### config.mk
export PLATFORM = ihp-sg13g2
export DESIGN_NAME = duty_ramp
export DESIGN_NICKNAME = d
export VERILOG_FILES = /design/src/rtl/duty_ramp.sv
export SDC_FILE = /design/constraint.sdc
export NUM_CORES = 1
export LEC_CHECK = 0
export ABC_AREA = 1
export BUFFER_PORTS_ARGS = -buffer_cell sg13g2_buf_2
export CORE_ASPECT_RATIO = 1.2
export CORE_MARGIN = 35
export CORE_UTILIZATION = 54
export DETAILED_ROUTE_END_ITERATION = 6
export GPL_ROUTABILITY_DRIVEN = 0
export GPL_TIMING_DRIVEN = 0
export PLACE_DENSITY = 0.74
export SETUP_SLACK_MARGIN = 0.15
export SLEW_MARGIN = 10
export SYNTH_ARGS = -nofsm -noshare
export SYNTH_HDL_FRONTEND = slang
export SYNTH_SLANG_ARGS = --single-unit
export TNS_END_PERCENT = 50
### constraint.sdc
create_clock -name clk_24M -period 3.7 [get_ports clk_24M]
set_input_delay 0.185 -clock clk_24M [delete_from_list [all_inputs] [get_ports clk_24M]]
set_output_delay 0.185 -clock clk_24M [all_outputs]
set_load 0.005 [all_outputs]
### src/rtl/duty_ramp.sv
`default_nettype none
// +--------------------------------------------------------------------------+
// | duty_ramp : slews a PWM duty (permille) toward an accepted target.        |
// | Optional brake input enabled by macro DUTY_RAMP_BRAKE_EN.    Rev 1.0      |
// +--------------------------------------------------------------------------+
module duty_ramp #(
  parameter int SYS_CLK  = 24_000_000,
  parameter int RAMP_HZ  = 1000,
  parameter int STEP     = 10,
  parameter int DUTY_MAX = 1000
) (
  input  logic        clk_24M,
  input  logic        rst,
`ifdef DUTY_RAMP_BRAKE_EN
  input  logic        brake,
`endif
  input  logic        tgt_valid,
  output logic        tgt_ready,
  input  logic [10:0] tgt_duty,
  input  logic        tgt_dir,
  output logic [10:0] perctg,
  output logic        dir,
  output logic        at_target
);

  localparam int PRESC_N = SYS_CLK / RAMP_HZ;
  localparam int PW      = (PRESC_N > 1) ? $clog2(PRESC_N) : 1;
  localparam logic [PW-1:0] C_TERM     = PW'(PRESC_N - 1);
  localparam logic [10:0]   C_STEP     = 11'(STEP);
  localparam logic [11:0]   C_STEP12   = 12'(STEP);
  localparam logic [10:0]   C_DUTY_MAX = 11'(DUTY_MAX);

  typedef enum logic [1:0] {
    S_IDLE    = 2'd0,
    S_UP      = 2'd1,
    S_DOWN    = 2'd2,
    S_REVERSE = 2'd3
  } state_t;

  state_t      r_state, w_state_n;
  logic [PW-1:0] r_presc;
  logic        w_tick;
  logic [10:0] r_perctg, w_perctg_n;
  logic [10:0] r_target;
  logic        r_tgt_dir;
  logic        r_dir, w_dir_n;
  logic        r_eval;
  logic        w_accept;
  logic [10:0] w_clamped;
  logic [11:0] w_up_sum, w_dn_floor;
  logic [10:0] w_up_val, w_dn_val, w_rev_val;

  assign w_tick    = (r_presc == C_TERM);
`ifdef DUTY_RAMP_BRAKE_EN
  assign tgt_ready = (r_state != S_REVERSE) && !brake;
`else
  assign tgt_ready = (r_state != S_REVERSE);
`endif
  assign w_accept  = tgt_valid && tgt_ready;
  assign w_clamped = (tgt_duty > C_DUTY_MAX) ? C_DUTY_MAX : tgt_duty;

  // Step arithmetic done 12 bits wide so neither direction can wrap.
  assign w_up_sum   = {1'b0, r_perctg} + C_STEP12;
  assign w_up_val   = (w_up_sum < {1'b0, r_target}) ? w_up_sum[10:0] : r_target;
  assign w_dn_floor = {1'b0, r_target} + C_STEP12;
  assign w_dn_val   = ({1'b0, r_perctg} > w_dn_floor) ? (r_perctg - C_STEP) : r_target;
  assign w_rev_val  = (r_perctg > C_STEP) ? (r_perctg - C_STEP) : 11'd0;

  assign perctg    = r_perctg;
  assign dir       = r_dir;
  assign at_target = (r_state == S_IDLE) && (r_perctg == r_target) && (r_dir == r_tgt_dir);

  always_ff @(posedge clk_24M) begin
    if (rst) begin
      r_presc <= '0;
    end else begin
      r_presc <= w_tick ? '0 : (r_presc + PW'(1));
    end
  end

  // A freshly accepted target is judged on the following cycle; no ramp step
  // is applied during that evaluation cycle.
  always_comb begin
    w_state_n  = r_state;
    w_perctg_n = r_perctg;
    w_dir_n    = r_dir;
    if (r_eval) begin
      if (r_dir != r_tgt_dir) begin
        if (r_perctg != 11'd0) begin
          w_state_n = S_REVERSE;
        end else begin
          w_dir_n   = ~r_dir;
          w_state_n = (r_target == 11'd0) ? S_IDLE : S_UP;
        end
      end else if (r_target > r_perctg) begin
        w_state_n = S_UP;
      end else if (r_target < r_perctg) begin
        w_state_n = S_DOWN;
      end else begin
        w_state_n = S_IDLE;
      end
    end else begin
      case (r_state)
        S_UP: begin
          if (w_tick) begin
            w_perctg_n = w_up_val;
            if (w_up_val == r_target) w_state_n = S_IDLE;
          end
        end
        S_DOWN: begin
          if (w_tick) begin
            w_perctg_n = w_dn_val;
            if (w_dn_val == r_target) w_state_n = S_IDLE;
          end
        end
        S_REVERSE: begin
          if (r_perctg == 11'd0) begin
            w_dir_n   = ~r_dir;
            w_state_n = (r_target == 11'd0) ? S_IDLE : S_UP;
          end else if (w_tick) begin
            w_perctg_n = w_rev_val;
          end
        end
        default: ;
      endcase
    end
  end

  always_ff @(posedge clk_24M) begin
    if (rst) begin
      r_state   <= S_IDLE;
      r_perctg  <= 11'd0;
      r_dir     <= 1'b1;
      r_target  <= 11'd0;
      r_tgt_dir <= 1'b1;
      r_eval    <= 1'b0;
    end else
`ifdef DUTY_RAMP_BRAKE_EN
    if (brake) begin
      r_state   <= S_IDLE;
      r_perctg  <= 11'd0;
      r_target  <= 11'd0;
      r_tgt_dir <= r_dir;
      r_eval    <= 1'b0;
    end else
`endif
    begin
      r_state  <= w_state_n;
      r_perctg <= w_perctg_n;
      r_dir    <= w_dir_n;
      r_eval   <= w_accept;
      if (w_accept) begin
        r_target  <= w_clamped;
        r_tgt_dir <= tgt_dir;
      end
    end
  end

endmodule
`default_nettype wire

==> flow_summary.json <==
{
  "outcome": "finished, final reports clean",
  "clockBufferDepth": 2,
  "fin_crit_sh_pct": 61.38,
  "r2r_cells": 18,
  "skew_ps": 7.467,
  "dr_wl_metal4_um": 887,
  "drv_fanout": 0,
  "htreeDepth": 3,
  "avgSynthCellArea_sq_um": 11.97,
  "cts-resized-gates": 0,
  "required_ps": 3810,
  "die_area_sq_um": 31290,
  "grt_start_max_net_pins": 9,
  "rsz0062_at_grt": "false",
  "final_common_cell": "nand2_1",
  "slew_viol_final": 0,
  "numClockSinks": 41,
  "maxUsedRoutingLayer": "Metal5",
  "routed_wl_um": 13890,
  "finalCriticalPeriod_ps": 2271,
  "clk_transition_reported_paths_ps": 50,
  "cp_max_fo": 8,
  "regArea_sq_um": 2009,
  "area_growth_pct": 12.74,
  "n_fill_cell": 632,
  "yosys_warnings": 1,
  "nNetsFinal": 618,
  "grt_usage_pct": 6.144,
  "finalSetupViolCount": 0,
  "min_path_type": "in -> reg",
  "design.core.area_sq_um": 11000,
  "synth-main-ff-cell": "dfrbpq_1",
  "drtIter0Drc": 277,
  "cts_hold_buffers": 0,
  "min_path_cells": 2,
  "wl_per_cell_um": 22.85,
  "peakVddDrop_v": 0.002867,
  "syn-cell-area_sq_um": 6151,
  "fmax_mhz": 440.3,
  "start_util_pct": 55.94,
  "critPathLaunchType": "register",
  "firstDrtPassIters": 5,
  "max_cap_violations": 0,
  "die_h_um": 186.9,
  "tns_ps": 0,
  "route.detailed.drc": 0,
  "timing.slew.headroom_pct": 86.97,
  "grt_pass1_wl_um": 22090,
  "drtAntennaViolNets": 0,
  "fin_hold_ws_ps": 103.6,
  "post-route-util_pct": 63.07,
  "synth-seq-area-share_pct": 32.66,
  "mostFrequentLayoutCells": "nand2_1, nor2_1, inv_1",
  "endpoint_kind": "register",
  "finalInstanceArea_sq_um": 6935,
  "drt-metal2-wl_um": 7590,
  "grt.overflow.total": 0,
  "n_antenna_cell": 0,
  "hold_viol": 0,
  "synth-seq-cells": 41,
  "p_leak_nw": 278.8,
  "cts_root_buffer": "buf_4",
  "critPathKind": "reg -> reg",
  "port_buffers": 27,
  "std_cell_rows": 30,
  "tightest_slew_ps": 326.8,
  "cts_setup_buffers": 0,
  "wl_metal3_um": 5405,
  "drive_gt1_share_pct": 13.65,
  "avgViaCountPerCell": 6.104,
  "placed_area_sq_um": 6766,
  "numCtsBuffers": 9,
  "hpwlAfterDp_um": 11320,
  "synthCells": 514,
  "multi_input_area_sq_um": 3466,
  "synth.lib_cells_used.distinct": 33,
  "dr_total_vias": 3711,
  "power.density_nw_per_um2": 160.9,
  "die_w_um": 167.4,
  "io_pins": 29,
  "critPathArrivalTime_ps": 2380,
  "clkLatencyLatePin_ps": 240,
  "first_global_vias": 3442,
  "tap_cells": 0,
  "cts_tree": "done",
  "antenna_found_initial": 0
}
kinds of logic after synthesis:
| logic type | Yosys count | synth area share, % |
|---|---|---|
| AO/OA/AOI/OAI | 90 | 13.77 |
| other | 1 | 0.1180 |
| XOR/XNOR | 10 | 2.360 |
| buffers and inverters | 79 | 10.89 |
| AND/OR/NAND/NOR | 293 | 40.21 |
| flip-flops | 41 | 32.66 |
path summary, 6_finish.rpt:
kind	startpoint	endpoint	slack, ps
worst max-delay path	perctg[3]$_SDFFE_PP0P_	r_state[0]$_SDFFE_PP0P_	1430
worst min-delay path	rst	r_target[3]$_SDFFE_PP0P_	100
worst min register to register	r_presc[0]$_SDFF_PP0_	r_presc[0]$_SDFF_PP0_	270
worst max register to register	perctg[3]$_SDFFE_PP0P_	r_state[0]$_SDFFE_PP0P_	1430
per-stage QoR:
| step | setup WS [ps] | total power, mW | std cells |
|---|---|---|---|
| 2_1_floorplan | 2023 | 0.8418 | 554 |
| 3_3_place_gp | 1690 | 0.8987 | 581 |
| 3_5_place_dp | 1503 | 0.9093 | 592 |
| 4_1_cts | 1460 | 1.120 | 608 |
| 5_1_grt | 1217 | 1.171 | 608 |
| 6_report | 1429 | 1.116 | 608 |
worst max-delay path, stage by stage (launching register included):
cell and delay, ps:
dfrbpq_1 190, buf_4 90, buf_1 170, inv_2 80, nand2_2 80, nand4_1 240, nor2_2 110, nand3_1 170
nand2_2 90, nor2_1 50, nor2_1 60, nand2_1 70, nand2_2 50, nand4_1 280, nand2_1 80, nand3_1 140
nand3_1 70, nand2_1 70, nor2b_2 50
per-layer routing:
metal,up-vias,track usage (%)
Metal4,2,0.1010
Metal5,-,0
Metal3,173,8.345
Metal2,1680,17.22
Metal1,1856,-
where the power goes:
| group | switching, mW | internal (mW) | total (mW) |
|---|---|---|---|
| combinational | 0.163 | 0.102 | 0.265 |
| clock | 0.114 | 0.0952 | 0.210 |
| sequential | 0.0119 | 0.628 | 0.640 |
layout make-up:
| type | count | share of cell area (%) |
|---|---|---|
| multi-input cells | 393 | 49.97 |
| flip-flops and latches | 41 | 28.96 |
| plain buffers | 24 | 5.154 |
| repair buffers | 38 | 4.683 |
| inverters | 55 | 4.500 |
| tie cells | 41 | 4.291 |
| clock buffers | 9 | 1.884 |
| clock inverters | 7 | 0.5495 |
registers in the layout (all words and copies together), names as in the netlist:
signal and flops:
r_tgt_dir 1, r_target 10, dir 1, r_eval 1, r_presc 15, r_state 2, perctg 11
synth_stat cells, drive strengths merged, types with 5 or more instances:
master  number  area share (%)
nor2        85              11
buf         24             5.8
nand2      106              13
a21oi       39             5.8
a22oi        5            0.88
dfrbpq      41              33
nand3       27             4.0
o21ai       42             6.2
nand4       11             1.9
nor3        30             4.7
xnor2        8             1.9
nand2b      15             2.2
inv         55             5.1
nor2b        9             1.5
nor4         5            0.88
Power figures use the tool's default switching activity.
